[src/rtl/arb_pkg.sv]
// arb_pkg: shared arbitration mode enum and channel-count limit
package arb_pkg;
  typedef enum logic {ARB_FIXED, ARB_RR} arb_mode_e;
  localparam int ARB_MAX_N = 16;
endpackage

[src/rtl/rr_pick.sv]
// rr_pick: rotating-priority encoder, first set req at or after start wins
module rr_pick
  import arb_pkg::*;
#(
  parameter int N = 5,
  localparam int IDX_W = N > 1 ? $clog2(N) : 1
) (
  input  logic [N-1:0]     req,
  input  logic [IDX_W-1:0] start,
  output logic [IDX_W-1:0] gnt_idx,
  output logic             any
);
  logic [N-1:0] rot;
  logic [IDX_W:0] off, sum;
  always_comb begin
    rot = N'({req, req} >> start);
    off = '0;
    for (int i = N - 1; i >= 0; i--) off = rot[i] ? (IDX_W+1)'(i) : off;
    sum = {1'b0, start} + off;
    gnt_idx = IDX_W'(sum >= (IDX_W+1)'(N) ? sum - (IDX_W+1)'(N) : sum);
    any = |req;
  end
endmodule

[src/rtl/rr_arb_mux.sv]
// rr_arb_mux: N-way arbitrated mux with valid/ready handshakes and a registered output stage
module rr_arb_mux
  import arb_pkg::*;
#(
  parameter int WIDTH = 32,
  parameter int N = 5,
  parameter arb_mode_e MODE = ARB_RR,
  localparam int IDX_W = N > 1 ? $clog2(N) : 1
) (
  input  logic               clk,
  input  logic               rst,
  input  logic [N-1:0]       in_valid,
  input  logic [N*WIDTH-1:0] in_data,
  output logic [N-1:0]       in_ready,
  output logic               out_valid,
  output logic [WIDTH-1:0]   out_data,
  output logic [IDX_W-1:0]   out_idx,
  input  logic               out_ready
);
  logic [IDX_W-1:0] ptr, g;
  logic any, load;
  rr_pick #(.N(N)) u_pick (
    .req(in_valid),
    .start(MODE == ARB_RR ? ptr : '0),
    .gnt_idx(g),
    .any(any)
  );
  always_comb begin
    load = ~out_valid | out_ready;
    in_ready = (load & any & ~rst) ? N'(1) << g : '0;
  end
  // wrap is explicit so non-power-of-two N never points past the last channel
  always_ff @(posedge clk) begin
    if (rst) begin
      out_valid <= 1'b0;
      out_data <= '0;
      out_idx <= '0;
      ptr <= '0;
    end else if (load) begin
      out_valid <= any;
      if (any) begin
        out_data <= in_data[g*WIDTH +: WIDTH];
        out_idx <= g;
        ptr <= MODE == ARB_RR ? (g == IDX_W'(N - 1) ? '0 : g + IDX_W'(1)) : '0;
      end
    end
  end
endmodule

[config.mk]
export PLATFORM = ihp-sg13g2
export DESIGN_NAME = rr_arb_mux
export DESIGN_NICKNAME = d
export VERILOG_FILES = /design/src/rtl/arb_pkg.sv /design/src/rtl/rr_pick.sv /design/src/rtl/rr_arb_mux.sv
export SDC_FILE = /design/constraint.sdc
export NUM_CORES = 1
export LEC_CHECK = 0
export BUFFER_PORTS_ARGS = -buffer_cell sg13g2_buf_2
export CAP_MARGIN = 30
export CORE_MARGIN = 22
export CORE_UTILIZATION = 40
export CTS_BUF_LIST = sg13g2_buf_8
export DETAILED_ROUTE_END_ITERATION = 12
export PLACE_DENSITY = 0.71
export SLEW_MARGIN = 30
export SYNTH_ARGS = -nofsm -noshare
export SYNTH_HDL_FRONTEND = slang
export SYNTH_HIERARCHICAL = 1
export SYNTH_SLANG_ARGS = --single-unit
[constraint.sdc]
create_clock -name clk -period 2 [get_ports clk]
set_clock_uncertainty 0.05 [all_clocks]
set_input_delay 0.1 -clock clk [delete_from_list [all_inputs] [get_ports clk]]
set_output_delay 0.1 -clock clk [all_outputs]
set_load 0.02 [all_outputs]
Word level (Yosys, flattened, before mapping)
Index checks and enable logic that the tools add are counted.

Eq/ne operators: 1. $add $sub $neg: 3. Shift operators: 3. Reduce and logical (&&, ||, !) cells: 2. Bitwise operators: 5. Div/mod/pow operators: 0. Mux-type cells: 8. Magnitude comparators: 1. Multiply operators: 0.

Operator list (count): variable part select 160 x 9 -> 32 bit (1); 2-to-1 mux 4 bit (4); >> shifter 10 x 3 -> 5 bit (1); 2-to-1 mux 3 bit (3); 2-to-1 mux 5 bit (1); OR reduction 5 bit (1); << shifter 1 x 3 -> 5 bit (first input constant) (1); adder 3 x 4 -> 4 bit (1); greater-or-equal comparator 4 x 3 -> 1 bit (second input constant) (1); adder 3 x 1 -> 3 bit (second input constant) (1); == test 3 bit (second input constant) (1); subtractor 3 bit (second input constant) (1); AND 1 bit (2); inverter 1 bit (2); AND reduction 2 bit (1); OR 1 bit (1).

Bits in writable memories: 0. Logic and storage cells: 27. Bits in latches: 0. Memory bits (read-only): 0. Memories: 0. Bits in registers: 39. Input port bits: 168.

Logic depth before layout (Yosys ltp)
Gate-level depths: netlist of run 1.

Depth in word-level cells: 11. Depth in mapped cells: 17. Mapped depth without buffers: 12.

By module
Netlist of run 1, hierarchy kept.

By module, submodules not included: rr_arb_mux (times used 1, cells an instance 378, sequential area each 1910.6 µm², area an instance 5983.9 µm²); rr_pick (times used 1, cells an instance 120, sequential area each 0.0 µm², area an instance 1315.3 µm²).

Worst setup path after synthesis of run 1
OpenSTA, ideal clock, no wires.

Path type: reg-to-output. Start point: reg ptr[2]. End point: out in_ready[0]. Arrival time: 2044 ps. Buffers on the path: 4. Setup slack: -194 ps. Data required time: 1850 ps. Stages on the path, launching flop included: 15. Path through: dfrbpq_1 -> buf_8 -> mux2_1 -> a221oi_1 -> or4_2 -> o21ai_1 -> a221oi_1 -> nand2b_2 -> a21o_1 -> nand3b_1 -> buf_8 -> buf_16 -> buf_8 -> or2_1 -> nor4_1.

Word-level cells in the longest chain between the ends: 11. Elaborated cells on any way between the ends: 12. Those cells by class: add/sub: 2; order compare: 1; shift: 2; mux: 7.

RTL lines: start, declared (RTL line rr_arb_mux.sv:20) `logic [IDX_W-1:0] ptr, g;`; start signal, assigned (RTL line rr_arb_mux.sv:44) `ptr <= MODE == ARB_RR ? (g == IDX_W'(N - 1) ? '0 : g + IDX_W'(1)) : '0;`; >> shifter 10 x 3 -> 5 bit (RTL line rr_pick.sv:16) `rot = N'({req, req} >> start);`; 2-to-1 mux 3 bit (RTL line rr_pick.sv:18) `for (int i = N - 1; i >= 0; i--) off = rot[i] ? (IDX_W+1)'(i) : off;`; 2-to-1 mux 4 bit (4 in a row) (RTL line rr_pick.sv:18); adder 3 x 4 -> 4 bit (*) (RTL line rr_pick.sv:19) `sum = {1'b0, start} + off;`; greater-or-equal comparator 4 x 3 -> 1 bit (RTL line rr_pick.sv:20) `gnt_idx = IDX_W'(sum >= (IDX_W+1)'(N) ? sum - (IDX_W+1)'(N) : sum);`; 2-to-1 mux 3 bit (*) (RTL line rr_pick.sv:20); named net g[1] (RTL line rr_arb_mux.sv:20); << shifter 1 x 3 -> 5 bit (*) (RTL line rr_arb_mux.sv:30) `in_ready = (load & any & ~rst) ? N'(1) << g : '0;`; 2-to-1 mux 5 bit (*) (RTL line rr_arb_mux.sv:30); end, declared (RTL line rr_arb_mux.sv:14) `output logic [N-1:0] in_ready,`.

The timed path passes the listed nets; every way through them passes the cells marked *.

Worst setup path in the final report of run 1
Same ends and word-level chain as after synthesis.

==> impl.org, run 1 <==
** Status
- The flow ran to the end, but the final reports show violations.
- The final reports fail on negative setup slack.

** Clock tree
- TritonCTS built the clock tree.
- For this design, the sink count on the clock tree is 39.
- Number of CTS-inserted buffers :: 9
- Root buffer cell :: buf_8
- Clock slew at reported path FFs :: 0.03 ns
- Latest clock arrival within the worst-skew pair :: 0.17 ns
- The H-tree was split into 3 levels.
- For this design, the CTS-stage hold fixing added 0 buffers.
- In this run the deepest clock path goes through 2 buffers.

** Timing
- Measured against its own limit, the worst slew margin works out to approximately nine tenths.
- The number of max-fanout violations in the final report was 0.
- Final worst slack :: -0.481 ns
- Share of the clock period used by the worst path after layout :: 124%
- Unrepaired setup endpoints after global routing :: yes
- Peak clock frequency supported by timing :: 403 MHz
- Subtracting the final worst setup slack from the clock period gives 2.48 ns.
- Least-Margin Pin Slew :: ~0.23 ns
- Final Hold Fails :: 0
- Slew Viols, Final :: 0
- Setup violations remaining at the end of the flow were counted as 43.

** Floorplanning
- The die covers 0.0321 mm².
- Effective utilization at floorplan :: ~41%
- Well tap count :: 0
- Die boundary height :: 179 µm
- In this run the standard cell core region covers 0.0178 mm².
- Overall die width :: ~180 µm
- During I/O placement, the number of pins put on the boundary was 209.
- The floorplan has 35 rows.

** Synth
- For this run, the leading register cell type out of synthesis is dfrbpq_1.
- Area leader, netlist :: dfrbpq_1
- Number of synthesis warnings :: 4
- Post-synthesis cell type count :: 33
- Most frequent cells after synthesis :: a21oi_1 (82), mux2_1 (71), o21ai_1 (40)
- Ranked by total cell area, the synthesized netlist is headed by dfrbpq_1 (26%), mux2_1 (18%), a21oi_1 (10%).
- In this run the biggest area consumer among cell types represents 26.2% of the synthesized area.
- Leading cell type by number of instances after synthesis :: a21oi_1
- Counting flops and latches in the post-synthesis netlist gives 39.
- Each instance of the synthesized netlist takes up on average 14.7 µm².
- After technology mapping, the gate count stands at between 400 and 500.
- Summing every instance area after synthesis gives between 0.007 and 0.008 mm².
- Part of the Yosys area used for sequential elements :: 26.2%

** Drt
- Routed wirelength normalized by instance count :: 27.3 µm
- In the routed design, unresolved DRC markers number 0.
- The first TritonRoute pass finished after 4 iterations.
- Routed wl Metal3 :: 9750 µm
- The detailed router put a total of 13100 µm of wire on Metal2.
- Vias per inst :: 5.75
- Via count :: 5082
- In this run the remaining antenna-violating nets after routing total 0.
- Routed Wire Length :: between 20000 and 25000 µm
- After the first detailed-routing iteration, the DRC count stood at about 370.
- The routed design uses 1330 µm of Metal4 wire.

** Global routing
- Entering global routing, the biggest net connects 9 pins.
- Antenna violations before repair :: 0
- Via count of the first global-routing pass :: 5049
- Wire length of the first global-routing pass :: approximately 34000 µm
- Global routing consumed, over all layers together, 9.28% of the routing resources.
- Remaining global-route overflow :: 0

** Worst setup path
- Of all nets on the critical path, the largest fanout is 6.
- Worst stage delay on the critical path :: 0.24 ns
- WP data required :: approximately 1.9 ns
- Critical path startpoint category :: flop
- The worst setup path is captured at an output port.
- Worst R2R Setup Slack :: -0.47 ns
- In this run the critical register-to-register path is launched from ptr[2].
- In this run the worst setup path begins at ptr[2].
- CP arrival :: roughly 2.3 ns
- On the critical path, the stage with the largest delay is an instance of dfrbpq_2.
- Counting buffers and inverters, the worst setup path is 15 cells deep.
- Setup CP Type :: flop to output port
- Grouping stages by cell kind, the critical path spends the most delay in compound AO/OA/AOI/OAI gates.
- The worst register-to-register path has a depth of 17.
- Combined buffer and inverter count along the critical path :: 5
- The worst register-to-register path ends at out_data[30].
- The critical path ends at in_ready[0].
- Traced cell by cell, the critical path runs through mux2_1, a221oi_1, or4_2, o21ai_1, a221oi_1, buf_1, nor3_1, o21ai_1, nand3b_1, buf_2, buf_8, or2_1, buf_1, nor4_2, buf_2.

** Place
- Setup Slack @ Placement :: -0.374 ns
- Routability cong. :: just over 0.6
- Half-perimeter wire length of the detailed placement result :: between 15000 and 20000 µm
- The count of buffers added on input and output ports is 208.

** Cells and area
- Of the cells placed in the final design, the portion with a size suffix greater than 1 is 40.5%.
- From synthesis to final layout, the design area changed by 58.2%.
- For this run, the post-layout net count is 1047.
- Diodes inserted :: 0
- For this run, the share of the core covered by cells in the final layout is 64.7%.
- Fill cell instance count of the final layout :: approximately 870

** Run
- The tool flagged a number of max-cap violations equal to 0.

** Min path
- The min-delay analysis places its worst path in the category input port to flop.
-- final cells by class --
class	count	area, µm²	share of cell area [%]
clock buffer	9	212	1.84
clock inverter	7	38.1	0.330
inverter	41	234	2.03
multi-input combinational	366	4540	39.4
sequential	39	1920	16.6
tie	39	283	2.45
timing repair buffer	383	4320	37.4
-- placed cells by master, fill, tap and decap left out, drive strengths merged --
master,instances
a221oi,38
nand3b,7
mux2,71
and3,2
dfrbpq,39
nand2b,37
a22oi,3
or3,1
nor2,17
and2,4
nand4,3
a21oi,82
nand2,20
o21ai,40
a21o,8
nor3,11
inv,48
nor4,5
buf,392
nor2b,7
tiehi,39
xor2,3
nand3,5
or2,1
or4,1
-- metal layers --
layer   track usage [%]  vias to the layer above  part of all wire (%)
Metal4            0.144                        0                   5.5
Metal2             24.5                     2306                    54
Metal1                -                     2558                     -
Metal5                0                        -                     0
Metal3             13.8                      218                    40
-- cell families after synthesis --
logic type / Yosys count / synth area share, %
buf+inv: 92 / 15.8
xor+xnor: 3 / 0.597
flops: 39 / 26.2
compound gates: 171 / 24.6
simple gates: 121 / 15.1
other cells: 1 / 0.0994
mux: 71 / 17.6
-- stage by stage --
stage | TNS, ns | instance area, µm² | std cells | hold slack [ns]
3_5_place_dp | -12.67 | 9970 | 838 | 0.243
4_1_cts | -11.57 | 10700 | 872 | 0.0610
5_1_grt | -22.62 | 11500 | 884 | 0.0720
3_3_place_gp | -7.47 | 9970 | 838 | 0.241
6_report | -16.34 | 11500 | 884 | 0.0727
2_1_floorplan | -2.74 | 7630 | 536 | 0.226
-- state kept, by name, summed over array words and instances, names as in the netlist --
| register | count |
|---|---|
| out_data | 32 |
| out_idx | 3 |
| out_valid | 1 |
| ptr | 3 |
-- what timing repair did --
item / in CTS / in global routing
endpoints found under the setup margin: 43 / 43
cloned: 0 / 0
setup buffers: 18 / 12
pin swaps: 27 / 49
endpoints found under the hold margin: 0 / 0
resized for setup: 46 / 86
-- how the worst min path moves through the flow --
stage                     slack (ns)  cells past startpoint           end         start
after CTS                       0.06                      2  out_data[20]           rst
after detailed placement        0.24                      2  out_data[27]  out_data[27]
after floorplan                 0.23                      2        ptr[0]        ptr[0]
after global routing            0.07                      2  out_data[20]           rst
final                           0.07                      2   out_data[0]           rst
after global placement          0.24                      2  out_data[20]  out_data[20]
Power of run 1 is left out: the tool's default activity adds up to more than one toggle a clock period on the data nets, which glitch-free logic cannot reach.
==> inputs of run 2 (changes only) <==
- CORE_MARGIN: 22 -> unset
- TNS_END_PERCENT: unset -> 5
==> run 2 against run 1 <==
  * The flow still finishes with violations (negative setup slack)
  * Sequential cell count unchanged
  * Via count down 3.7%
  * Sequential share of layout area up 1.3 points
  * Critical path depth up 3
  * Cell area down 7.0%
  * Hold slack worse by 0.038 ns
  * Die area down 9.8%
  * Cell count down 0.90%
  * First-iteration DRC count down 37%
  * Core utilization down 4.3 points
  * Critical path type is now flop to flop
  * Critical endpoint is now out_data[26]
  * Largest cell class unchanged
==> impl.org, run 2 (synthesis results as in run 1) <==
** Place
- Detailed placement finished with a half-perimeter wire length of 18400 µm.
- The congestion estimate from routability-driven global placement came to 0.596.
- Post-placement cell count :: 833
- Input/output buffers :: 208

** Cells and area
- The register with the most flip-flops in the layout has 32 of them.
- The library cell used most frequently in the layout, excluding fill and tap cells, is buf_2.
- At the end of the flow, the number of nets in the layout was 1039.
- After the flow finishes, the layout carries non-filler instances totaling around 900.
- Highest-count cells in the layout ignoring fill and taps :: buf_2 (237), buf_1 (98), mux2_1 (69)
- Register with the most flip-flops :: out_data
- The post-route netlist has a little under two fifths of its cells at a drive strength greater than 1.
- In the final layout, the registers with the most flip-flops are out_data (32), out_idx (3), ptr (3).
- Cells fill 60.4% of the core in the end.
- Area Overhead vs Synth :: 47.1%
- Fill cell instance count of the final layout :: 980
- Diodes inserted :: 0

** Min path
- Worst min-delay path startpoint :: rst
- In this run the worst hold path is classified as input port to flop.

** Global routing
- Global routing Metal3 resource utilization :: 14.3%
- Antenna violations before repair :: 0
- Pin count of the biggest net entering global routing :: 9
- The number of global-route vias before repair was around 4900.
- Remaining global-route overflow :: 0
- After global routing, the most crowded layer is Metal2.
- Metal2 Use GR :: 25.5%
- Wire length of the first global-routing pass :: approximately 32000 µm
- Total routing usage reported by global routing :: 9.65%
- Metal4 Track Usage GR :: less than 1%

** Timing
- The final count of hold timing violations is 0.
- Worst slew margin relative to its limit :: around nine tenths
- Setup violations remaining at the end of the flow were counted as 43.
- Share of the clock period used by the worst path after layout :: 122%
- The smallest clock period supported by the final layout is computed as 2.44 ns.
- Unrepaired setup endpoints after global routing :: yes
- Final worst slack :: -0.439 ns
- Max-fanout violation count :: 0
- Least-Margin Pin Slew :: about 0.20 ns
- Peak clock frequency supported by timing :: about 410 MHz
- Slew Viols, Final :: 0

** Worst setup path
- The setup path with the least slack is of type flop to flop.
- Along the worst path, the maximum fanout reaches 6.
- Data on the critical path is required at its endpoint by slightly below 2 ns.
- The slowest stage of the critical path is the dfrbpq_2 cell.
- Critical path startpoint category :: flop
- Series of cell instances along the critical path :: buf_8, xor2_1, buf_2, nor2_2, nand3b_1, o21ai_1, buf_1, a221oi_1, buf_1, nand3b_1, a21oi_1, or3_1, buf_1, nor2b_2, buf_8, buf_8, a21oi_2, a221oi_1
- In this run the worst setup path begins at ptr[2].
- Reg-to-reg critical path startpoint :: ptr[2]
- Kind of end point of the critical path :: flop
- In this design, the stage delay of the slowest critical-path cell is 0.22 ns.
- CP arrival :: 2.41 ns
- Worst R2R Setup Slack :: -0.44 ns

** Clock tree
- Clock slew at reported path FFs :: 0.03 ns
- Clock tree from TritonCTS :: built
- Number of CTS-inserted buffers :: 9
- CTS saw 39 sinks.
- Htree depth :: 3
- The clock passes through at most 2 buffers.
- The clock reaches the later pin of the worst-skew pair after ~0.17 ns.
- Root buffer cell :: buf_8

** Run
- The tool flagged a number of max-cap violations equal to 0.

** Drt
- Dividing the detail-routed wire length by the instance count gives about 25 µm.
- Via count :: 4893
- Dividing the detail-routed via count by the number of cells gives about 5.6.
- The detail route stage leaves a number of antenna-violating nets equal to 0.
- The detailed router finished its first iteration with 233 violations.
- Routed Wire Length :: 22000 µm
- First-pass iteration count of the detailed router :: 4
- Count of unresolved DRC violations after routing :: 0

** Floorplanning
- Well tap count :: 0
- The initial utilization of the core area, before any placement, comes to 41.1%.
- # rows :: 35
- Count of pins on the block boundary :: 209
- Placeable core area :: between 0.015 and 0.02 mm²
- The die covers approximately 0.029 mm².
- Overall die width :: 170 µm
- Die boundary height :: between 150 and 200 µm

** Status
- The checks that failed: negative setup slack.
- The run finished, with violations left.
## run 2: what timing repair did
action	4_1_cts	5_1_grt
pin swaps	15	33
setup buffers	8	19
endpoints found under the setup margin	43	43
hold buffers	0	0
resized for setup	20	39
## run 2: final cells by class
class	instances	area [µm²]	share of cell area (%)
multi-input cells	366	4390	40.9
repair buffers	375	3670	34.2
flip-flops and latches	39	1920	17.8
tie cells	39	283	2.64
inverters	41	227	2.11
clock buffers	9	212	1.98
clock inverters	7	38.1	0.355
## run 2: metal layers
metal,part of all wire [%],up-vias,wire length (µm)
Metal5,0,-,0
Metal4,3.9,0,853
Metal3,41,139,9100
Metal2,55,2221,12000
Metal1,-,2533,-
## run 2: worst paths after layout
check,depth (start not counted),endpoint
min reg2reg,2,out_data[14]
min,2,out_data[14]
max,18,out_data[26]
max reg2reg,18,out_data[26]
## run 2: worst max-delay path: cells and delay by family (launching register included)
kind                   cells  cell delay, ns
AND/OR/NAND/NOR            5            0.60
XOR/XNOR                   1            0.14
buffers and inverters      7            0.72
flip-flops                 1            0.22
AO/OA/AOI/OAI              5            0.57
## run 2: per-stage QoR
step | instance area [µm²] | setup TNS (ns) | hold slack, ns | worst slack (ns)
detailed placement | 9950 | -13.52 | 0.214 | -0.395
finish | 10700 | -15.45 | 0.0343 | -0.439
floorplan | 7630 | -2.85 | 0.226 | -0.0798
global placement | 9950 | -7.38 | 0.208 | -0.232
CTS | 10300 | -10.87 | 0.0254 | -0.327
global route | 10700 | -22.13 | 0.0292 | -0.592
Power of run 2 is left out for the same reason.
